This run uses the ASAP7 PDK with modified .lib files. The gates' delay, capacitance and power values were changed, so the results differ from those of the original ASAP7. The other PDK files (.lef, .gds, wire RC) are unchanged.

### src/rtl/airi5c_dm_regaccess_if.sv
// Signal bundle between the DMI register block / register file and the
// abstract-command "Access Register" engine.
interface airi5c_dm_regaccess_if;
    logic        cmd_valid_i;
    logic [31:0] cmd_i;
    logic [31:0] cmd_o;
    logic        data0_we_i;
    logic [31:0] data0_wd_i;
    logic [31:0] data0_o;
    logic [2:0]  cmderr_clr_i;
    logic [2:0]  cmderr_o;
    logic        busy_o;
    logic        done_o;
    logic        halted_i;
    logic [4:0]  dm_wara_o;
    logic [31:0] dm_wd_o;
    logic        dm_wen_o;
    logic        dm_sel_fpu_reg_o;
    logic [31:0] dm_rd_i;

    modport master (
        output cmd_valid_i, cmd_i, data0_we_i, data0_wd_i, cmderr_clr_i, halted_i, dm_rd_i,
        input  cmd_o, data0_o, cmderr_o, busy_o, done_o,
               dm_wara_o, dm_wd_o, dm_wen_o, dm_sel_fpu_reg_o
    );

    modport slave (
        input  cmd_valid_i, cmd_i, data0_we_i, data0_wd_i, cmderr_clr_i, halted_i, dm_rd_i,
        output cmd_o, data0_o, cmderr_o, busy_o, done_o,
               dm_wara_o, dm_wd_o, dm_wen_o, dm_sel_fpu_reg_o
    );
endinterface

### src/rtl/airi5c_dm_regaccess.sv
// Abstract "Access Register" command engine: validates a command against hart
// state and moves data between data0 and a GPR/FPR through the regfile debug port.
module airi5c_dm_regaccess #(
    parameter bit HAS_FPU = 1'b0,
    parameter int NUM_GPR = 32
) (
    input  logic                  clk_i,
    input  logic                  rst_ni,
    airi5c_dm_regaccess_if.slave  bus
);

    typedef enum logic [1:0] {IDLE, DECODE, ACCESS, DONE} state_e;

    state_e      state_q, state_d;
    logic [31:0] cmd_q;
    logic [31:0] data0_q;
    logic [2:0]  cmderr_q, cmderr_d;
    logic [2:0]  err_code;
    logic        err_q, err_d;
    logic        busy;
    logic        accept;

    // GPRs live at 0x1000.., FPRs at 0x1020..0x103F
    function automatic logic regno_supported(input logic [15:0] regno);
        logic gpr_ok;
        logic fpr_ok;
        gpr_ok = (regno[15:5] == 11'h080) && (int'(regno[4:0]) < NUM_GPR);
        fpr_ok = HAS_FPU && (regno[15:5] == 11'h081);
        return gpr_ok || fpr_ok;
    endfunction

    assign busy   = (state_q != IDLE);
    assign accept = (state_q == IDLE) && bus.cmd_valid_i && (cmderr_q == 3'd0);

    always_comb begin
        state_d              = state_q;
        err_d                = err_q;
        err_code             = 3'd0;
        bus.dm_wen_o         = 1'b0;
        bus.dm_wara_o        = 5'd0;
        bus.dm_sel_fpu_reg_o = 1'b0;
        bus.done_o           = 1'b0;
        case (state_q)
            IDLE: begin
                if (accept) state_d = DECODE;
            end
            DECODE: begin
                if ((cmd_q[31:24] != 8'd0) || (cmd_q[22:20] != 3'd2) || cmd_q[18])
                    err_code = 3'd2;
                else if (cmd_q[17] && !regno_supported(cmd_q[15:0]))
                    err_code = 3'd2;
                else if (!bus.halted_i)
                    err_code = 3'd4;
                err_d   = (err_code != 3'd0);
                state_d = (err_d || !cmd_q[17]) ? DONE : ACCESS;
            end
            ACCESS: begin
                bus.dm_wara_o        = cmd_q[4:0];
                bus.dm_sel_fpu_reg_o = cmd_q[5];
                bus.dm_wen_o         = cmd_q[16];
                state_d              = DONE;
            end
            DONE: begin
                bus.done_o = 1'b1;
                state_d    = IDLE;
            end
            default: state_d = IDLE;
        endcase
    end

    // A sticky error is only ever written from zero; the clear mask is applied last
    always_comb begin
        cmderr_d = cmderr_q;
        if (cmderr_q == 3'd0) begin
            if (err_code != 3'd0)
                cmderr_d = err_code;
            else if (busy && (bus.cmd_valid_i || bus.data0_we_i))
                cmderr_d = 3'd1;
        end
        cmderr_d = cmderr_d & ~bus.cmderr_clr_i;
    end

    always_ff @(posedge clk_i or negedge rst_ni) begin
        if (!rst_ni) begin
            state_q  <= IDLE;
            err_q    <= 1'b0;
            cmderr_q <= 3'd0;
        end else begin
            state_q  <= state_d;
            err_q    <= err_d;
            cmderr_q <= cmderr_d;
        end
    end

    always_ff @(posedge clk_i or negedge rst_ni) begin
        if (!rst_ni) begin
            cmd_q <= 32'd0;
        end else if (accept) begin
            cmd_q <= bus.cmd_i;
        end else if ((state_q == DONE) && cmd_q[19] && !err_q) begin
            cmd_q[15:0] <= cmd_q[15:0] + 16'd1;
        end
    end

    always_ff @(posedge clk_i or negedge rst_ni) begin
        if (!rst_ni) begin
            data0_q <= 32'd0;
        end else if ((state_q == ACCESS) && !cmd_q[16]) begin
            data0_q <= bus.dm_rd_i;
        end else if (bus.data0_we_i && !busy) begin
            data0_q <= bus.data0_wd_i;
        end
    end

    assign bus.busy_o   = busy;
    assign bus.cmd_o    = cmd_q;
    assign bus.data0_o  = data0_q;
    assign bus.cmderr_o = cmderr_q;
    assign bus.dm_wd_o  = data0_q;

endmodule

### src/flat_wrapper.sv
// flat-port wrapper written by rule: the top's interface ports become plain ports
module airi5c_dm_regaccess_flat 
#(
    parameter bit HAS_FPU = 1'b0,
    parameter int NUM_GPR = 32
)
  (clk_i, rst_ni, bus_cmd_valid_i, bus_cmd_i, bus_data0_we_i, bus_data0_wd_i, bus_cmderr_clr_i, bus_halted_i, bus_dm_rd_i, bus_cmd_o, bus_data0_o, bus_cmderr_o, bus_busy_o, bus_done_o, bus_dm_wara_o, bus_dm_wd_o, bus_dm_wen_o, bus_dm_sel_fpu_reg_o);
  airi5c_dm_regaccess_if bus_i ();
  input  logic clk_i;
  input  logic rst_ni;
  input wire logic [$bits(bus_i.cmd_valid_i)-1:0] bus_cmd_valid_i;
  input wire logic [$bits(bus_i.cmd_i)-1:0] bus_cmd_i;
  input wire logic [$bits(bus_i.data0_we_i)-1:0] bus_data0_we_i;
  input wire logic [$bits(bus_i.data0_wd_i)-1:0] bus_data0_wd_i;
  input wire logic [$bits(bus_i.cmderr_clr_i)-1:0] bus_cmderr_clr_i;
  input wire logic [$bits(bus_i.halted_i)-1:0] bus_halted_i;
  input wire logic [$bits(bus_i.dm_rd_i)-1:0] bus_dm_rd_i;
  output wire logic [$bits(bus_i.cmd_o)-1:0] bus_cmd_o;
  output wire logic [$bits(bus_i.data0_o)-1:0] bus_data0_o;
  output wire logic [$bits(bus_i.cmderr_o)-1:0] bus_cmderr_o;
  output wire logic [$bits(bus_i.busy_o)-1:0] bus_busy_o;
  output wire logic [$bits(bus_i.done_o)-1:0] bus_done_o;
  output wire logic [$bits(bus_i.dm_wara_o)-1:0] bus_dm_wara_o;
  output wire logic [$bits(bus_i.dm_wd_o)-1:0] bus_dm_wd_o;
  output wire logic [$bits(bus_i.dm_wen_o)-1:0] bus_dm_wen_o;
  output wire logic [$bits(bus_i.dm_sel_fpu_reg_o)-1:0] bus_dm_sel_fpu_reg_o;
  assign bus_i.cmd_valid_i = bus_cmd_valid_i;
  assign bus_i.cmd_i = bus_cmd_i;
  assign bus_i.data0_we_i = bus_data0_we_i;
  assign bus_i.data0_wd_i = bus_data0_wd_i;
  assign bus_i.cmderr_clr_i = bus_cmderr_clr_i;
  assign bus_i.halted_i = bus_halted_i;
  assign bus_i.dm_rd_i = bus_dm_rd_i;
  assign bus_cmd_o = bus_i.cmd_o;
  assign bus_data0_o = bus_i.data0_o;
  assign bus_cmderr_o = bus_i.cmderr_o;
  assign bus_busy_o = bus_i.busy_o;
  assign bus_done_o = bus_i.done_o;
  assign bus_dm_wara_o = bus_i.dm_wara_o;
  assign bus_dm_wd_o = bus_i.dm_wd_o;
  assign bus_dm_wen_o = bus_i.dm_wen_o;
  assign bus_dm_sel_fpu_reg_o = bus_i.dm_sel_fpu_reg_o;
  airi5c_dm_regaccess #(.HAS_FPU(HAS_FPU), .NUM_GPR(NUM_GPR)) u_core (.clk_i(clk_i), .rst_ni(rst_ni), .bus(bus_i));
endmodule
### config.mk
export PLATFORM = asap7
export DESIGN_NAME = airi5c_dm_regaccess_flat
export DESIGN_NICKNAME = d
export VERILOG_FILES = /design/src/rtl/airi5c_dm_regaccess_if.sv /design/src/rtl/airi5c_dm_regaccess.sv /design/src/flat_wrapper.sv
export SDC_FILE = /design/constraint.sdc
export NUM_CORES = 1
export LEC_CHECK = 0
export ABC_AREA = 1
export BUFFER_PORTS_ARGS = -buffer_cell BUFx4_ASAP7_75t_R
export CAP_MARGIN = 40
export CORE_MARGIN = 1.2
export CORE_UTILIZATION = 55
export CORNER = TC
export CTS_BUF_LIST = BUFx4_ASAP7_75t_R
export DETAILED_ROUTE_END_ITERATION = 10
export HOLD_SLACK_MARGIN = 3.0
export PLACE_DENSITY = 0.95
export SLEW_MARGIN = 20
export SYNTH_ARGS = -nofsm -noshare
export SYNTH_HDL_FRONTEND = slang
export SYNTH_SLANG_ARGS = --single-unit
export TC_NLDM_LIB_FILES = /design/modified/asap7sc7p5t_AO_RVT_TT_nldm_211120.lib /design/modified/asap7sc7p5t_INVBUF_RVT_TT_nldm_220122.lib /design/modified/asap7sc7p5t_OA_RVT_TT_nldm_211120.lib /design/modified/asap7sc7p5t_SIMPLE_RVT_TT_nldm_211120.lib /design/modified/asap7sc7p5t_SEQ_RVT_TT_nldm_220123.lib
### constraint.sdc
# times in ps, capacitances in fF
create_clock -name clk_i -period 570 [get_ports clk_i]
set_input_delay 114 -clock clk_i [delete_from_list [all_inputs] [get_ports clk_i]]
set_output_delay 114 -clock clk_i [all_outputs]
set_load 5 [all_outputs]
### asap7_excerpts/config.mk
# From asap7/config.mk (excerpt)
# The design's config.mk overrides what is set with ?=.
export DONT_USE_CELLS          = *x1p*_ASAP7* *xp*_ASAP7*
export DONT_USE_CELLS          += SDF* ICG*
export IO_PLACER_H             ?= M4
export IO_PLACER_V             ?= M5
export PLACE_DENSITY ?= 0.60
export MIN_ROUTING_LAYER       ?= M2
export MIN_CLK_ROUTING_LAYER   ?= M4
export MAX_ROUTING_LAYER       ?= M7
### asap7_excerpts/tech.lef
# From asap7/lef/asap7_tech_1x_201209.lef (excerpt)
LAYER M2
  TYPE ROUTING ;
  DIRECTION HORIZONTAL ;
  WIDTH 0.018 ;
  PITCH 0.045 0.036 ;
END M2
LAYER M3
  TYPE ROUTING ;
  DIRECTION VERTICAL ;
  PITCH 0.036 ;
  WIDTH 0.018 ;
END M3
LAYER M4
  TYPE ROUTING ;
  DIRECTION HORIZONTAL ;
  PITCH 0.048 ;
  WIDTH 0.024 ;
END M4
LAYER M5
  TYPE ROUTING ;
  DIRECTION VERTICAL ;
  PITCH 0.048 ;
  WIDTH 0.024 ;
END M5
LAYER M6
  TYPE ROUTING ;
  DIRECTION HORIZONTAL ;
  PITCH 0.064 ;
  WIDTH 0.032 ;
END M6
LAYER M7
  TYPE ROUTING ;
  DIRECTION VERTICAL ;
  PITCH 0.064 ;
  WIDTH 0.032 ;
  TYPE ROUTING ;
  DIRECTION VERTICAL ;
END M7
# From asap7/lef/asap7sc7p5t_28_R_1x_220121a.lef (excerpt)
SITE asap7sc7p5t
  CLASS CORE ;
  SIZE 0.054 BY 0.270 ;
END asap7sc7p5t
### asap7_excerpts/setRC.tcl
# From asap7/setRC.tcl (excerpt)
# kohm/um and fF/um, for estimates until the routed wires are extracted.
set_layer_rc -layer M2 -resistance 4.62311E-02 -capacitance 1.84542E-01
set_layer_rc -layer M3 -resistance 3.63251E-02 -capacitance 1.53955E-01
set_layer_rc -layer M4 -resistance 2.03083E-02 -capacitance 1.89434E-01
set_layer_rc -layer M5 -resistance 1.93005E-02 -capacitance 1.71593E-01
set_layer_rc -layer M6 -resistance 1.18619E-02 -capacitance 1.76146E-01
set_layer_rc -layer M7 -resistance 1.25311E-02 -capacitance 1.47030E-01
set_wire_rc -signal -resistance 3.23151E-02 -capacitance 1.73323E-01
set_wire_rc -clock -resistance 5.13971E-02 -capacitance 1.44549E-01
### asap7_excerpts/modified/cells.lib
/* Modified .lib (not the original ASAP7 values) */
/* An excerpt, not the whole library; the values are the modified ones that the flow read. Cells:
   for some kinds of gate, the type with the most total area after synthesis of the first run. It
   also covers part of the worst setup path after layout of the first run. Some of that path's arcs
   have their delay table, with only the index points near the path's slews and loads. Further
   tables are examples, with their first few index points only. All files have the units and
   conditions of the first. Everything else is left out. */
/* /design/modified/asap7sc7p5t_AO_RVT_TT_nldm_211120.lib (modified) */
library (asap7sc7p5t_AO_RVT_TT_nldm_211120) {
  delay_model : table_lookup;
  capacitive_load_unit (1,ff);
  leakage_power_unit : "1pW";
  time_unit : "1ps";
  voltage_unit : "1V";
  input_threshold_pct_fall : 50;
  input_threshold_pct_rise : 50;
  nom_voltage : 0.7;
  output_threshold_pct_fall : 50;
  output_threshold_pct_rise : 50;
  slew_lower_threshold_pct_fall : 10;
  slew_lower_threshold_pct_rise : 10;
  slew_upper_threshold_pct_fall : 90;
  slew_upper_threshold_pct_rise : 90;
  lu_table_template (delay_template_7x7_x1) {
    variable_1 : input_net_transition;
    variable_2 : total_output_net_capacitance;
  }
  power_lut_template (power_template_7x7_x1) {
    variable_1 : input_transition_time;
    variable_2 : total_output_net_capacitance;
  }
  cell (AO21x1_ASAP7_75t_R) {
    area : 0.08748;
    leakage_power () {
      value : 92.2131;
    }
    pin (Y) {
      direction : output;
      function : "(A1 * A2) + (B)";
      timing () {
        related_pin : "A1";
        timing_sense : positive_unate;
        timing_type : combinational;
        cell_rise (delay_template_7x7_x1) {
          index_1 ("5, 10");
          index_2 ("0.72, 1.44, 2.88");
          values ( \
            "20.8673, 24.9631, 32.4054", \
            "22.2539, 26.3476, 33.7832" \
          );
        }
      }
      internal_power () {
        related_pin : "B";
        when : "(!A1 * !A2)";
        rise_power (power_template_7x7_x1) {
          index_1 ("5, 10");
          index_2 ("0.72, 1.44");
          values ( \
            "0.0970291, 0.100921", \
            "0.0930355, 0.0967075" \
          );
        }
      }
    }
    pin (A1) {
      direction : input;
      capacitance : 0.567145;
    }
    pin (A2) {
      direction : input;
      capacitance : 0.58142;
    }
    pin (B) {
      direction : input;
      capacitance : 0.582152;
    }
  }
}
/* /design/modified/asap7sc7p5t_INVBUF_RVT_TT_nldm_220122.lib (modified) */
library (asap7sc7p5t_INVBUF_RVT_TT_nldm_211120) {
  lu_table_template (delay_template_7x7_x1) {
    variable_1 : input_net_transition;
    variable_2 : total_output_net_capacitance;
  }
  cell (BUFx2_ASAP7_75t_R) {
    area : 0.0729;
    leakage_power () {
      value : 91.4054;
    }
    pin (Y) {
      direction : output;
      function : "A";
    }
    pin (A) {
      direction : input;
      capacitance : 0.491537;
    }
  }
  cell (BUFx4_ASAP7_75t_R) {
    area : 0.10206;
    pin (Y) {
      direction : output;
      function : "A";
      timing () {
        related_pin : "A";
        timing_sense : positive_unate;
        timing_type : combinational;
        cell_fall (delay_template_7x7_x1) {
          index_1 ("10, 20, 40, 80");
          index_2 ("2.88, 5.76");
          values ( \
            "34.5887, 39.0839", \
            "39.0259, 43.5366", \
            "48.2504, 52.7556", \
            "63.2027, 67.9887" \
          );
        }
      }
    }
    pin (A) {
      direction : input;
      capacitance : 0.495651;
    }
  }
  cell (INVx1_ASAP7_75t_R) {
    area : 0.04374;
    leakage_power () {
      value : 49.1124;
    }
    pin (Y) {
      direction : output;
      function : "!A";
      timing () {
        related_pin : "A";
        timing_sense : negative_unate;
        timing_type : combinational;
        cell_rise (delay_template_7x7_x1) {
          index_1 ("5, 10");
          index_2 ("0.72, 1.44, 2.88");
          values ( \
            "6.63086, 9.4476, 14.9525", \
            "8.35139, 11.1513, 16.6204" \
          );
        }
      }
    }
    pin (A) {
      direction : input;
      capacitance : 0.533138;
    }
  }
}
/* /design/modified/asap7sc7p5t_OA_RVT_TT_nldm_211120.lib (modified) */
library (asap7sc7p5t_OA_RVT_TT_nldm_211120) {
  lu_table_template (delay_template_7x7_x1) {
    variable_1 : input_net_transition;
    variable_2 : total_output_net_capacitance;
  }
  cell (OAI21x1_ASAP7_75t_R) {
    area : 0.11664;
    leakage_power () {
      value : 99.4604;
    }
    pin (Y) {
      direction : output;
      function : "(!A1 * !A2) + (!B)";
      timing () {
        related_pin : "A1";
        timing_sense : negative_unate;
        timing_type : combinational;
        cell_rise (delay_template_7x7_x1) {
          index_1 ("5, 10");
          index_2 ("0.72, 1.44, 2.88");
          values ( \
            "10.4349, 13.3132, 19.0256", \
            "11.9671, 14.8743, 20.6227" \
          );
        }
      }
    }
    pin (A1) {
      direction : input;
      capacitance : 0.745308;
    }
    pin (A2) {
      direction : input;
      capacitance : 0.638173;
    }
    pin (B) {
      direction : input;
      capacitance : 0.837962;
    }
  }
}
/* /design/modified/asap7sc7p5t_SIMPLE_RVT_TT_nldm_211120.lib (modified) */
library (asap7sc7p5t_SIMPLE_RVT_TT_nldm_211120) {
  lu_table_template (delay_template_7x7_x1) {
    variable_1 : input_net_transition;
    variable_2 : total_output_net_capacitance;
  }
  power_lut_template (power_template_7x7_x1) {
    variable_1 : input_transition_time;
    variable_2 : total_output_net_capacitance;
  }
  cell (AND3x1_ASAP7_75t_R) {
    area : 0.08748;
    leakage_power () {
      value : 57.4332;
    }
    pin (Y) {
      direction : output;
      function : "(A * B * C)";
      timing () {
        related_pin : "A";
        timing_sense : positive_unate;
        timing_type : combinational;
        cell_rise (delay_template_7x7_x1) {
          index_1 ("5, 10, 20");
          index_2 ("0.72, 1.44, 2.88");
          values ( \
            "31.1025, 36.4736, 45.659", \
            "32.9426, 38.3808, 47.4607", \
            "37.0124, 42.2943, 51.4636" \
          );
        }
      }
    }
    pin (A) {
      direction : input;
      capacitance : 0.465906;
    }
    pin (B) {
      direction : input;
      capacitance : 0.436882;
    }
    pin (C) {
      direction : input;
      capacitance : 0.436309;
    }
  }
  cell (NAND2x1_ASAP7_75t_R) {
    area : 0.08748;
    leakage_power () {
      value : 41.056;
    }
    pin (Y) {
      direction : output;
      function : "(!A) + (!B)";
    }
    pin (A) {
      direction : input;
      capacitance : 0.752539;
    }
    pin (B) {
      direction : input;
      capacitance : 0.752652;
    }
  }
  cell (NAND2x2_ASAP7_75t_R) {
    area : 0.1458;
    pin (Y) {
      direction : output;
      function : "(!A) + (!B)";
      timing () {
        related_pin : "A";
        timing_sense : negative_unate;
        timing_type : combinational;
        cell_rise (delay_template_7x7_x1) {
          index_1 ("80, 160, 320");
          index_2 ("5.76, 11.52, 23.04");
          values ( \
            "53.4925, 71.1471, 99.7071", \
            "73.6808, 98.2468, 135.292", \
            "102.868, 135.912, 187.076" \
          );
        }
      }
    }
    pin (A) {
      direction : input;
      capacitance : 1.46076;
    }
    pin (B) {
      direction : input;
      capacitance : 1.55004;
    }
  }
  cell (NOR2x1_ASAP7_75t_R) {
    area : 0.08748;
    leakage_power () {
      value : 54.1614;
    }
    pin (Y) {
      direction : output;
      function : "(!A * !B)";
      timing () {
        related_pin : "B";
        timing_sense : negative_unate;
        timing_type : combinational;
        cell_fall (delay_template_7x7_x1) {
          index_1 ("80, 160, 320");
          index_2 ("0.72, 1.44, 2.88");
          values ( \
            "18.9771, 24.4029, 32.9981", \
            "25.3567, 32.7603, 44.4542", \
            "34.1838, 44.2592, 59.8642" \
          );
        }
      }
      internal_power () {
        related_pin : "B";
        rise_power (power_template_7x7_x1) {
          index_1 ("5, 10, 20");
          index_2 ("0.72, 1.44, 2.88");
          values ( \
            "0.248608, 0.253481, 0.256982", \
            "0.240727, 0.248224, 0.250303", \
            "0.235315, 0.23931, 0.243748" \
          );
        }
      }
    }
    pin (A) {
      direction : input;
      capacitance : 0.871183;
    }
    pin (B) {
      direction : input;
      capacitance : 0.884947;
    }
  }
  cell (OR3x1_ASAP7_75t_R) {
    area : 0.08748;
    leakage_power () {
      value : 64.2112;
    }
    pin (Y) {
      direction : output;
      function : "(A) + (B) + (C)";
      timing () {
        related_pin : "A";
        timing_sense : positive_unate;
        timing_type : combinational;
        cell_rise (delay_template_7x7_x1) {
          index_1 ("5, 10");
          index_2 ("0.72, 1.44");
          values ( \
            "13.3047, 16.365", \
            "14.9804, 18.0349" \
          );
        }
      }
    }
    pin (A) {
      direction : input;
      capacitance : 0.567849;
    }
    pin (B) {
      direction : input;
      capacitance : 0.53094;
    }
    pin (C) {
      direction : input;
      capacitance : 0.531214;
    }
  }
  cell (TIEHIx1_ASAP7_75t_R) {
    area : 0.04374;
    leakage_power () {
      value : 0.806686;
    }
    pin (H) {
      direction : output;
      function : "1";
    }
  }
}
/* /design/modified/asap7sc7p5t_SEQ_RVT_TT_nldm_220123.lib (modified) */
library (asap7sc7p5t_SEQ_RVT_TT_nldm_220123) {
  lu_table_template (delay_template_7x7) {
    variable_1 : input_net_transition;
    variable_2 : total_output_net_capacitance;
  }
  power_lut_template (passive_power_template_7x1) {
    variable_1 : input_transition_time;
  }
  cell (DFFASRHQNx1_ASAP7_75t_R) {
    area : 0.37908;
    leakage_power () {
      value : 135.621;
    }
    pin (QN) {
      direction : output;
      function : "IQN";
      timing () {
        related_pin : "CLK";
        timing_sense : non_unate;
        timing_type : rising_edge;
        cell_fall (delay_template_7x7) {
          index_1 ("10, 20, 40");
          index_2 ("2.88, 5.76, 11.52");
          values ( \
            "116.518, 139.213, 175.75", \
            "122.197, 144.897, 181.437", \
            "131.776, 154.482, 191.048" \
          );
        }
      }
    }
    pin (CLK) {
      direction : input;
      capacitance : 0.45827;
      internal_power () {
        when : "(!D * !RESETN * !SETN * !QN)";
        rise_power (passive_power_template_7x1) {
          index_1 ("5, 10");
          values ( \
            "0.328427, 0.324853" \
          );
        }
      }
    }
    pin (D) {
      direction : input;
      capacitance : 0.556062;
    }
    pin (RESETN) {
      direction : input;
      capacitance : 0.732392;
    }
    pin (SETN) {
      direction : input;
      capacitance : 1.06866;
    }
    ff (IQN,IQNN) {
      clear : "!SETN";
      clocked_on : "CLK";
      next_state : "!D";
      preset : "!RESETN";
    }
  }
}
# results with the modified .lib
=== After elaboration in Yosys (flattened, before gate mapping) ===
Cells that the tools add are included.

* Add/sub/neg operators: 1
* Eq/ne operators: 6
* Multiplexer cells: 19
* Bitwise gates (word level): 2
* Reduce and logical (&&, ||, !) cells: 25

{| class="wikitable"
|+ Operator list
! cell !! number
|-
| 2-to-1 mux 32 bit || 2
|-
| 2-to-1 mux 16 bit || 2
|-
| 2-to-1 mux 3 bit || 8
|-
| adder 16 x 1 -> 16 bit (second input constant) || 1
|-
| == test 11 x 8 -> 1 bit (second input constant) || 1
|-
| logical AND 1 bit || 8
|-
| one-hot mux 2 bit (4 select lines) || 1
|-
| nonzero test 8 bit || 1
|-
| nonzero test 2 bit || 3
|-
| nonzero test 3 bit || 2
|-
| zero test 1 bit || 5
|-
| 2-to-1 mux 5 bit || 1
|-
| == test 2 bit (second input constant) || 2
|-
| logical OR 1 bit || 4
|-
| 2-to-1 mux 1 bit || 4
|-
| bitwise AND 3 bit || 1
|-
| zero test 3 bit || 1
|-
| != test 3 x 2 -> 1 bit (second input constant) || 1
|-
| NOT 3 bit || 1
|-
| == test 2 x 1 -> 1 bit (second input constant) || 1
|-
| zero test 2 bit || 1
|-
| 2-to-1 mux 2 bit || 1
|-
| != test 2 x 1 -> 1 bit (second input constant) || 1
|}

* Flip-flop bits (word level): 70
* Input port bits: 104
* Output and inout port bits: 108
* Word-level logic and storage cells: 59

=== Logic depth before layout (Yosys ltp) ===
Gate-level depths: netlist of the first run.

* Word-level depth: 11
* Gate-level depth with buffers: 11
* Gate-level depth less buffers: 11

=== Worst setup path after synthesis of the first run ===
No wires, ideal clock.

* Path type: reg2out
* Start point: register u_core.state_q[0]
* End point: output port bus_dm_sel_fpu_reg_o
* Data arrival time: 272.8 ps
* Data required time: 456.0 ps
* Slack: 183.2 ps
* Stages on the path, launching flop included: 4
* Path buffers: 1
* Path through: DFFASRHQNx1 > NAND2x2 > BUFx2 > NOR2x1

* Word-level cells in the longest chain between the ends: 2

{| class="wikitable"
|+ Ends and longest elaborated chain
! element !! line !! text
|-
| start, declared || airi5c_dm_regaccess.sv:14 || <nowiki>state_e state_q, state_d;</nowiki>
|-
| start signal, assigned || airi5c_dm_regaccess.sv:89 || <nowiki>state_q <= state_d;</nowiki>
|-
| == test 2 bit || airi5c_dm_regaccess.sv:43 || <nowiki>case (state_q)</nowiki>
|-
| 2-to-1 mux 1 bit || airi5c_dm_regaccess.sv:43 ||
|-
| end, declared || flat_wrapper.sv:26 || <nowiki>output wire logic [$bits(bus_i.dm_sel_fpu_reg_o)-1:0] bus_dm_sel_fpu_reg_o;</nowiki>
|}

No other way between the ends.

=== Worst setup path in the final report of the first run ===
* Start point: register u_core.state_q[0]
* End point: output port bus_dm_wara_o[3]

* Word-level cells in the longest chain between the ends: 2

{| class="wikitable"
|+ Ends and longest elaborated chain
! element !! line !! text
|-
| == test 2 bit || airi5c_dm_regaccess.sv:43 ||
|-
| 2-to-1 mux 5 bit || airi5c_dm_regaccess.sv:43 ||
|-
| end, declared || flat_wrapper.sv:23 || <nowiki>output wire logic [$bits(bus_i.dm_wara_o)-1:0] bus_dm_wara_o;</nowiki>
|}

No other way between the ends.

=== Cells and area after synthesis of the first run, for the excerpt's cell types ===
{| class="wikitable"
|+ Instances and area
! cell !! number !! total area (um^2)
|-
| DFFASRHQNx1 || 70 || 26.536
|-
| NOR2x1 || 49 || 4.287
|-
| AO21x1 || 46 || 4.024
|-
| INVx1 || 81 || 3.543
|-
| BUFx2 || 46 || 3.353
|-
| OR3x1 || 36 || 3.149
|-
| OAI21x1 || 18 || 2.100
|-
| NAND2x1 || 16 || 1.400
|-
| AND3x1 || 8 || 0.700
|-
| NAND2x2 || 3 || 0.437
|-
| TIEHIx1 || 1 || 0.044
|-
| types not in the excerpt (27) || 103 || 13.093
|-
| all cells || 477 || 62.665
|}

=== Slew, load and delay along the final worst setup path of the first run ===
Loads are pin plus wire capacitance. Wire resistance can move a delay away from a plain table lookup.

* Path type: reg2out
* Clock arrival at the launching flip-flop: 78.0 ps

{| class="wikitable"
|+ Arcs
! cell !! pins !! transitions !! input wire delay (ps) !! input transition (ps) !! load capacitance (fF) !! cell delay (ps)
|-
| DFFASRHQNx1 || CLK -> QN || rise -> fall || 0.0 || 29.0 || 5.87 || 149.6
|-
| NAND2x2 || A -> Y || fall -> rise || 0.6 || 98.8 || 14.03 || 82.9
|-
| NOR2x1 || B -> Y || rise -> fall || 3.6 || 106.8 || 1.10 || 24.3
|-
| BUFx4 || A -> Y || fall -> fall || 0.2 || 26.5 || 5.23 || 45.5
|}

* Data arrival time: 385.0 ps
* Data required time: 456.0 ps
* Slack: 71.0 ps

# results with the modified .lib
==> results.toml, run 1 <==
[clocking]
cts_hold_buf = 0
path_clk_slew_ps = 29
clkLatencyLatePin_ps = 79
h-tree-depth = 3
postCtsSetupBuffers = 0
clkSinkCount = 70
cts_tree = "done"
cts_resized = 0
cts_buffers = 9
cts_buffer_depth = 2
root_buffer = "BUFx4"

[routing]
avgRoutedWirePerCell_um = 2.140
drc_errors = 0
drt_first_pass_iters = 4
vias = 5371
via_per_inst = 6.731
routed-wl-m3_um = 761
ant_nets = 0
routed_wl_um = 1708
dr_wl_m4_um = 310
m2_length_um = 544
drtIter0Drc = 120

[critical_path]
crit_chain = "NAND2x2 > NOR2x1 > BUFx4"
start_kind = "register"
crit_type = "register to primary output"
critPathRequiredTime_ps = 456
worstSetupPathDepth = 3
critPathTopFamily = "flip-flops"
reg2regPathDepth = 6
crit_path_max_incr_delay_ps = 150
path_buf_inv = 1
reg2reg_slack_ps = 127
slowest_stage = "DFFASRHQNx1"
worst-path-max-fanout = 16
arrival_ps = 385
cp-end-kind = "primary output"

[grt]
grt-ovfl-total = 0
grt_max_degree = 71
track_usage_pct = 11.95
grt_pass1_wl_um = 2577
grt_pass1_vias = 5031

[cells_and_area]
num-nets-final = 821
final_util_pct = 79.74
synthToLayoutAreaGrowth_pct = 38.18
drive_above_1_share_pct = 38.09
insertedDiodeCount = 0
fin_area_um2 = 86.59

[synthesis]
postSynthCellCount = 477
netlist_area_um2 = 62.67
async_flop_share_pct = 100.0
avgSynthCellArea_um2 = 0.1314
yosysSeqAreaShare_pct = 42.35
ys_types = 38
yosys.area.top_type = "DFFASRHQNx1"
synth-main-ff-cell = "DFFASRHQNx1"
synth_warnings = 1
ys_ff_latch = 70
netlist.area_leader.share_pct = 42.35
synth.area.top_cells = "DFFASRHQNx1, NOR2x1, AO21x1"

[placement]
io_buffers = 211
postPlaceCellArea_um2 = 85.03
place_hpwl_um = 1363
post-place-ws_ps = 131.1
gp_congestion = 0.6071

[timing]
period_share_pct = 87.55
rsz0062_at_grt = "false"
setup_viol = 0
period_minus_slack_ps = 499.0
relSlewSlack_pct = 22.18
setup_tns_ps = 0
maxSlewViolCount = 0
fin_skew_ps = 4.617
layout_setup_ws_ps = 70.95
max_freq_ghz = 2.004
max_slew.worst_pin.slew_ps = 249.0
hold_viol_final = 0

[pwr]
powerDensity_nw_per_um2 = 13750
power_leakage_uw = 0.04303
vdd_drop_max_v = 0.007842
total_power_uw = 1190

[job]
drv_cap = 0

[floorplan]
ios = 212
core_area_um2 = 108.6
die_x_um = 13.07
initial_utilization_pct = 57.71
die_y_um = 13.07
row_count = 38
dieArea_um2 = 170.9

[outcome]
outcome = "completed"

[worst_hold_path]
hp-class = "primary input to async pin"
-- per-layer routing --
| layer | GRT usage (%) | up-vias | share of wire, % |
|---|---|---|---|
| M1 | - | 1949 | - |
| M2 | 27.19 | 2749 | 32 |
| M3 | 22.65 | 572 | 45 |
| M4 | 4.909 | 99 | 18 |
| M5 | 4.176 | 2 | 5.4 |
| M6 | 0 | 0 | 0 |
| M7 | 0 | - | 0 |
-- power breakdown --
part           internal (µW)  leakage (µW)  total (µW)  switching, µW
logic                    316        0.0359         749            433
clock network           36.0       0.00141        90.4           54.4
registers                307       0.00572         351           44.3
-- layout make-up --
class | count | area, µm²
tie | 70 | 3.062
tap | 76 | 2.216
clock buffer | 10 | 1.021
clock inverter | 6 | 0.5395
fill | 502 | 22.00
multi-input combinational | 256 | 26.78
sequential | 70 | 26.54
timing repair buffer | 216 | 21.97
inverter | 94 | 4.461
-- kinds of logic (layout without fill, tap and decap cells) --
family	count (synthesis)	after routing	synth area share (%)
DFF	70	70	42.35
and+or+nand+nor	138	138	22.08
buffers and inverters	150	326	14.84
AOI/OAI and AO/OA	118	118	20.66
other	1	70	0.06980
-- stage by stage --
step / std cells / hold WS [ps]
6_report: 798 / 31.07
5_1_grt: 798 / 30.50
4_1_cts: 798 / 35.10
3_5_place_dp: 782 / 99.95
3_3_place_gp: 782 / 99.56
2_1_floorplan: 546 / 78.24
-- flip-flops by register name, summed over array words and instances, names as in the netlist --
name and flops:
u_core.bus.data0_o 32, u_core.bus.cmd_o 32, u_core.bus.cmderr_o 3, u_core.err_q 1
u_core.state_q 2
-- synth_stat cells, drive strengths merged, types with 8 or more instances --
library cell,number
BUF,56
OR3,36
INV,94
NAND2,19
AO21,46
DFFASRHQN,70
AO32,26
NOR2,56
OAI21,18
AND3,8
-- layout by cell type, fill, tap and decap left out, types with 2 or more instances in the layout --
cell type,n
AND2x2,3
AND3x1,8
AO21x1,46
AO221x1,2
AO221x2,4
AO32x1,26
AOI21x1,5
AOI22x1,2
BUFx3,5
BUFx4,221
DFFASRHQNx1,70
INVx1,81
INVx2,9
INVx3,2
INVx4,3
INVx5,4
NAND2x1,16
NAND2x2,3
NAND3x1,4
NOR2x1,49
NOR2x2,7
NOR3x1,5
OA211x2,3
OA21x2,6
OAI21x1,18
OAI22x1,4
OR3x1,36
OR4x1,4
TIEHIx1,70
-- path summary, 6_finish.rpt --
kind,start,to
min,rst_ni,u_core.bus.data0_o[28]$_DFFE_PN0P_
max in group asynchronous,rst_ni,u_core.bus.cmd_o[19]$_DFFE_PN0P_
max,u_core.state_q[0]$_DFFE_PN0P_,bus_dm_wara_o[3]
min reg2reg,u_core.bus.cmderr_o[0]$_DFF_PN0_,u_core.bus.cmderr_o[0]$_DFF_PN0_
max reg2reg,u_core.state_q[0]$_DFFE_PN0P_,u_core.bus.data0_o[26]$_DFFE_PN0P_
min in group clk_i,bus_cmderr_clr_i[0],u_core.bus.cmderr_o[0]$_DFF_PN0_
No activity file was read; power rests on OpenSTA's default activity.
==> inputs of run 2 (changes only) <==
--- a/config.mk
+++ b/config.mk
@@ -5,16 +5,16 @@
 export SDC_FILE = /design/constraint.sdc
 export NUM_CORES = 1
 export LEC_CHECK = 0
-export ABC_AREA = 1
+export ABC_AREA = 0
 export BUFFER_PORTS_ARGS = -buffer_cell BUFx4_ASAP7_75t_R
 export CAP_MARGIN = 40
 export CORE_MARGIN = 1.2
-export CORE_UTILIZATION = 55
+export CORE_UTILIZATION = 51
 export CORNER = TC
 export CTS_BUF_LIST = BUFx4_ASAP7_75t_R
 export DETAILED_ROUTE_END_ITERATION = 10
 export HOLD_SLACK_MARGIN = 3.0
-export PLACE_DENSITY = 0.95
+export PLACE_DENSITY = 0.9
 export SLEW_MARGIN = 20
 export SYNTH_ARGS = -nofsm -noshare
 export SYNTH_HDL_FRONTEND = slang
==> constraint.sdc (replaced) <==
# times in ps, capacitances in fF
create_clock -name clk_i -period 510 [get_ports clk_i]
set_input_delay 102 -clock clk_i [delete_from_list [all_inputs] [get_ports clk_i]]
set_output_delay 102 -clock clk_i [all_outputs]
set_load 5 [all_outputs]
# results with the modified .lib
==> run 2 against run 1 <==
Wire length down 0.59%. Synthesized area up 4.2%. Utilization down 10 points.
==> results.toml, run 2 <==
[synthesis]
synth.area.top_cells = "DFFASRHQNx1, BUFx2, AO221x1"
synthTopCellsByCount = "BUFx2, INVx1, DFFASRHQNx1, OA21x2"
netlist.area_leader.share_pct = 40.64
synth-main-ff-cell = "DFFASRHQNx1"
avgSynthCellArea_um2 = 0.1290
yosysSeqAreaShare_pct = 40.64
yosys.area.top_type = "DFFASRHQNx1"
netlist_area_um2 = 65.29
synth_warnings = 1
async_flop_share_pct = 100.0
ys_types = 36
postSynthCellCount = 506
ys_ff_latch = 70

[outcome]
outcome = "completed"

[placement]
io_buffers = 211
gp_congestion = 0.5344
place_hpwl_um = 1307
post-place-ws_ps = 104.0

[clocking]
h-tree-depth = 3
root_buffer = "BUFx4"
postCtsSetupBuffers = 0
cts_buffer_depth = 2
path_clk_slew_ps = 30
cts_resized = 0
cts_buffers = 9
clkLatencyLatePin_ps = 79
cts_hold_buf = 0
clkSinkCount = 70
cts_tree = "done"

[critical_path]
critPathTopFamily = "buffers and inverters"
path_buf_inv = 3
crit_path_max_incr_delay_ps = 121
crit_type = "register to primary output"
cp-end-kind = "primary output"
worstSetupPathDepth = 4
slowest_stage = "DFFASRHQNx1"
arrival_ps = 394
start_kind = "register"
worst-path-max-fanout = 33
critPathRequiredTime_ps = 408
crit_chain = "AND2x2 > BUFx3 > INVx1 > BUFx4"
reg2regPathDepth = 5

[cells_and_area]
synthToLayoutAreaGrowth_pct = 32.29
layout_common_cells = "BUFx4, INVx1, DFFASRHQNx1, TIEHIx1, OA21x2"
fill_cells = 618
num-nets-final = 806
final_common_cell = "BUFx4"
insertedDiodeCount = 0
drive_above_1_share_pct = 43.42

[floorplan]
die_x_um = 13.71
dieArea_um2 = 188.1
initial_utilization_pct = 52.51
ios = 212
row_count = 41
core_area_um2 = 124.3
die_y_um = 13.71

[pwr]
vdd_drop_max_v = 0.009740
combPwrFrac_pct = 64.2
netSwitchingPower_uw = 587.5
intPower_uw = 790.0
power_leakage_uw = 0.04145
powerDensity_nw_per_um2 = 15950
sw_frac_of_total_pct = 42.65
clock_power_share_pct = 7.1
power_frac_seq_pct = 28.7

[routing]
drt_first_pass_iters = 4
routed-wl-m3_um = 756
drtIter0Drc = 152
routed_wl_um = 1698
m2_length_um = 590
drc_errors = 0
dr_wl_m4_um = 247
ant_nets = 0
routed.top_layer = "M5"
avgRoutedWirePerCell_um = 2.152
via_per_inst = 6.861
vias = 5413

[timing]
hold_viol_final = 0
maxSlewViolCount = 0
max_freq_ghz = 2.015
rsz0062_at_grt = "false"
layout_setup_ws_ps = 13.77
max_slew.worst_pin.slew_ps = 234.2
setup_viol = 0
relSlewSlack_pct = 26.82
period_minus_slack_ps = 496.2
fin_skew_ps = 5.335
setup_tns_ps = 0
period_share_pct = 97.30

[worst_hold_path]
hp-class = "primary input to async pin"

[grt]
track_usage_pct = 10.78
grt-ovfl-total = 0
grt_pass1_vias = 5259
grt_max_degree = 71
grt_pass1_wl_um = 2673

[job]
drv_cap = 0
-- run 2: worst register-to-register path, stage by stage, from the launching register on --
cell	delay [ps]
DFFASRHQNx1	122
AND4x1	69
BUFx3	50
AND2x2	59
OA211x2	36
AND3x1	36
-- run 2: worst paths after layout --
path,startpoint,end,slack (ps)
worst max-delay path,u_core.state_q[1]$_DFFE_PN0P_,bus_busy_o,14
worst min-delay path,rst_ni,u_core.bus.data0_o[29]$_DFFE_PN0P_,19
worst max register to register,u_core.bus.cmderr_o[1]$_DFF_PN0_,u_core.bus.cmd_o[15]$_DFFE_PN0P_,109
worst min register to register,u_core.bus.cmd_o[23]$_DFFE_PN0P_,u_core.bus.cmd_o[23]$_DFFE_PN0P_,103
max in group asynchronous,rst_ni,u_core.bus.cmd_o[14]$_DFFE_PN0P_,410
min in group clk_i,bus_cmderr_clr_i[1],u_core.bus.cmderr_o[1]$_DFF_PN0_,32
-- run 2: power by group through the flow --
| stage | Clock, µW | Combinational (µW) | Sequential (µW) |
|---|---|---|---|
| floorplan | 0 | 739 | 392 |
| global placement | 0 | 874 | 399 |
| detailed placement | 0 | 883 | 401 |
| CTS | 99.1 | 887 | 394 |
| global route | 104 | 918 | 400 |
| finish | 98.2 | 884 | 395 |
-- run 2: cells by family (layout without fill, tap and decap cells) --
kind of cell	Yosys count	count (layout)	share of synthesized area [%]
AO/OA/AOI/OAI	126	126	23.25
flip-flops	70	70	40.64
XOR/XNOR	2	2	0.4913
AND/OR/NAND/NOR	123	123	17.55
buffers and inverters	184	316	18.00
other	1	70	0.06699
-- run 2: final cells by class --
class | count | area [µm²] | share of cell area, %
clock inverter | 7 | 0.5832 | 0.6752
timing repair buffer | 219 | 22.29 | 25.81
tap | 82 | 2.391 | 2.768
multi-input combinational | 251 | 26.96 | 31.21
tie | 70 | 3.062 | 3.545
inverter | 81 | 3.630 | 4.203
clock buffer | 9 | 0.9185 | 1.063
sequential | 70 | 26.54 | 30.72
-- run 2: metrics by stage --
stage          utilization (%)  cell area (µm²)  instances  hold WS (ps)  power [µW]
2_1_floorplan                -            68.31        575         66.24        1131
3_3_place_gp             68.26            84.87        773         104.5        1273
3_5_place_dp             68.26            84.87        773         106.0        1284
4_1_cts                  69.47            86.37        789         29.77        1381
5_1_grt                  69.47            86.37        789         27.51        1421
6_report                 69.47            86.37        789         19.39        1377
-- run 2: metal layers --
metal	up-vias	track usage, %
M7	-	0
M6	0	0
M5	0	4.210
M4	105	4.782
M3	526	19.95
M2	2804	24.35
M1	1978	-
==> inputs of run 3 (changes only) <==
--- a/config.mk
+++ b/config.mk
@@ -5,16 +5,16 @@
 export SDC_FILE = /design/constraint.sdc
 export NUM_CORES = 1
 export LEC_CHECK = 0
-export ABC_AREA = 0
+export ABC_AREA = 1
 export BUFFER_PORTS_ARGS = -buffer_cell BUFx4_ASAP7_75t_R
 export CAP_MARGIN = 40
 export CORE_MARGIN = 1.2
-export CORE_UTILIZATION = 51
+export CORE_UTILIZATION = 36
 export CORNER = TC
 export CTS_BUF_LIST = BUFx4_ASAP7_75t_R
 export DETAILED_ROUTE_END_ITERATION = 10
 export HOLD_SLACK_MARGIN = 3.0
-export PLACE_DENSITY = 0.9
+export PLACE_DENSITY = 0.7
 export SLEW_MARGIN = 20
 export SYNTH_ARGS = -nofsm -noshare
 export SYNTH_HDL_FRONTEND = slang
# results with the modified .lib
==> run 3 against run 2 <==
Die area rose by 29%. Clock skew is 0.096 ps lower. Final area increased by 1.1%. Total power decreased by 3.4%. Wire length increased by 4.5%. First-iteration DRC count is 9.9% lower. Via count decreased by 0.11%. Combinational power decreased by 4.8%. Utilization fell by 18 points. Sequential share of layout area decreased by 0.33 points. Highest routed layer unchanged.
==> results.toml, run 3 (synthesized netlist as in run 1, its figures left out) <==
[outcome]
outcome = "completed"

[routing]
ant_nets = 0
routed_wl_um = 1775
drt_first_pass_iters = 4
drtIter0Drc = 137
avgRoutedWirePerCell_um = 2.165
via_per_inst = 6.594
vias = 5407
drc_errors = 0

[grt]
track_usage_pct = 8.719
grt-ovfl-total = 0
grt_pass1_wl_um = 2718
grt_max_degree = 71
grt_pass1_vias = 5091

[critical_path]
arrival_ps = 379
crit_path_max_incr_delay_ps = 122
path_buf_inv = 3
crit_type = "register to primary output"
critPathRequiredTime_ps = 408
slowest_stage = "DFFASRHQNx1"
crit_chain = "INVx2 > NAND2x2 > BUFx4f > NOR2x1 > BUFx4"
cp-end-kind = "primary output"
start_kind = "register"
critPathTopFamily = "buffers and inverters"
worst-path-max-fanout = 34

[placement]
place_hpwl_um = 1391
gp_congestion = 0.6007
io_buffers = 211
post-place-ws_ps = 84.24

[timing]
setup_viol = 0
max_freq_ghz = 2.079
hold_viol_final = 0
max_slew.worst_pin.slew_ps = 228.1
setup_tns_ps = 0
maxSlewViolCount = 0
period_share_pct = 94.32
rsz0062_at_grt = "false"
final.hold.worst_slack_ps = 27.99
layout_setup_ws_ps = 28.98
relSlewSlack_pct = 28.71
fin_skew_ps = 5.239
period_minus_slack_ps = 481.0

[cells_and_area]
synthToLayoutAreaGrowth_pct = 39.34
num-nets-final = 823
layout_common_cells = "BUFx4, INVx1, DFFASRHQNx1, TIEHIx1, NOR2x1"
final_util_pct = 51.35
final_common_cell = "BUFx4"
drive_above_1_share_pct = 38.26
insertedDiodeCount = 0

[clocking]
cts_buffer_depth = 2
clkLatencyLatePin_ps = 79
path_clk_slew_ps = 29
cts_hold_buf = 0
root_buffer = "BUFx4"
clkSinkCount = 70
cts_buffers = 9
h-tree-depth = 3
cts_tree = "done"

[floorplan]
core_area_um2 = 170.1
die_y_um = 15.59
dieArea_um2 = 243.1
row_count = 48
ios = 212
initial_utilization_pct = 36.85
die_x_um = 15.59

[pwr]
vdd_drop_max_v = 0.003670
powerDensity_nw_per_um2 = 15240
total_power_uw = 1331
power_leakage_uw = 0.04317

[job]
drv_cap = 0

[worst_hold_path]
hp-class = "primary input to register"
[run 3: path summary, 6_finish.rpt]
check                                         startpoint                           endpoint  cells past startpoint  slack, ps
setup / recovery           u_core.state_q[1]$_DFFE_PN0P_                   bus_dm_wara_o[4]                      5         29
hold / removal                       bus_cmderr_clr_i[0]   u_core.bus.cmderr_o[0]$_DFF_PN0_                      2         28
setup reg to reg           u_core.state_q[0]$_DFFE_PN0P_    u_core.bus.cmd_o[0]$_DFFE_PN0P_                      9         96
hold reg to reg                 u_core.err_q$_DFFE_PN0P_           u_core.err_q$_DFFE_PN0P_                      1         98
max in group asynchronous                         rst_ni    u_core.bus.cmd_o[0]$_DFFE_PN0P_                      1        409
min in group asynchronous                         rst_ni  u_core.bus.data0_o[2]$_DFFE_PN0P_                      1         31
[run 3: timing repair]
| item | CTS | global route |
|---|---|---|
| endpoints found under the hold margin | 0 | 0 |
| resized for setup | 0 | 2 |
| pin swaps | 0 | 0 |
| endpoints found under the setup margin | 7 | 6 |
| setup buffers | 1 | 0 |
[run 3: layer usage]
| layer | vias up | track usage [%] | routed length [µm] |
|---|---|---|---|
| M1 | 1953 | - | - |
| M2 | 2858 | 20.38 | 684 |
| M3 | 512 | 16.16 | 778 |
| M4 | 84 | 3.657 | 246 |
| M5 | 0 | 2.739 | 66 |
| M6 | 0 | 0 | 0 |
| M7 | - | 0 | 0 |
[run 3: stage by stage]
stage | area (µm²) | instances
floorplan | 65.68 | 546
global placement | 85.76 | 803
detailed placement | 85.76 | 803
CTS | 87.29 | 820
global route | 87.32 | 820
finish | 87.32 | 820
[run 3: cell type report]
class,instances,area [µm²]
Fill cell,882,82.74
Multi-Input combinational cell,256,26.78
Sequential cell,70,26.54
Timing Repair Buffer,218,22.23
Inverter,94,4.461
Tie cell,70,3.062
Tap cell,96,2.799
Clock buffer,10,1.021
Clock inverter,6,0.4228
[run 3: where the power goes]
group | leakage (µW) | internal, µW | switching, µW | total, µW
Combinational | 0.0362 | 356 | 487 | 842
Clock | 0.00122 | 38.7 | 57.7 | 96.5
Sequential | 0.00572 | 343 | 49.1 | 392
Total | 0.0432 | 737 | 594 | 1330
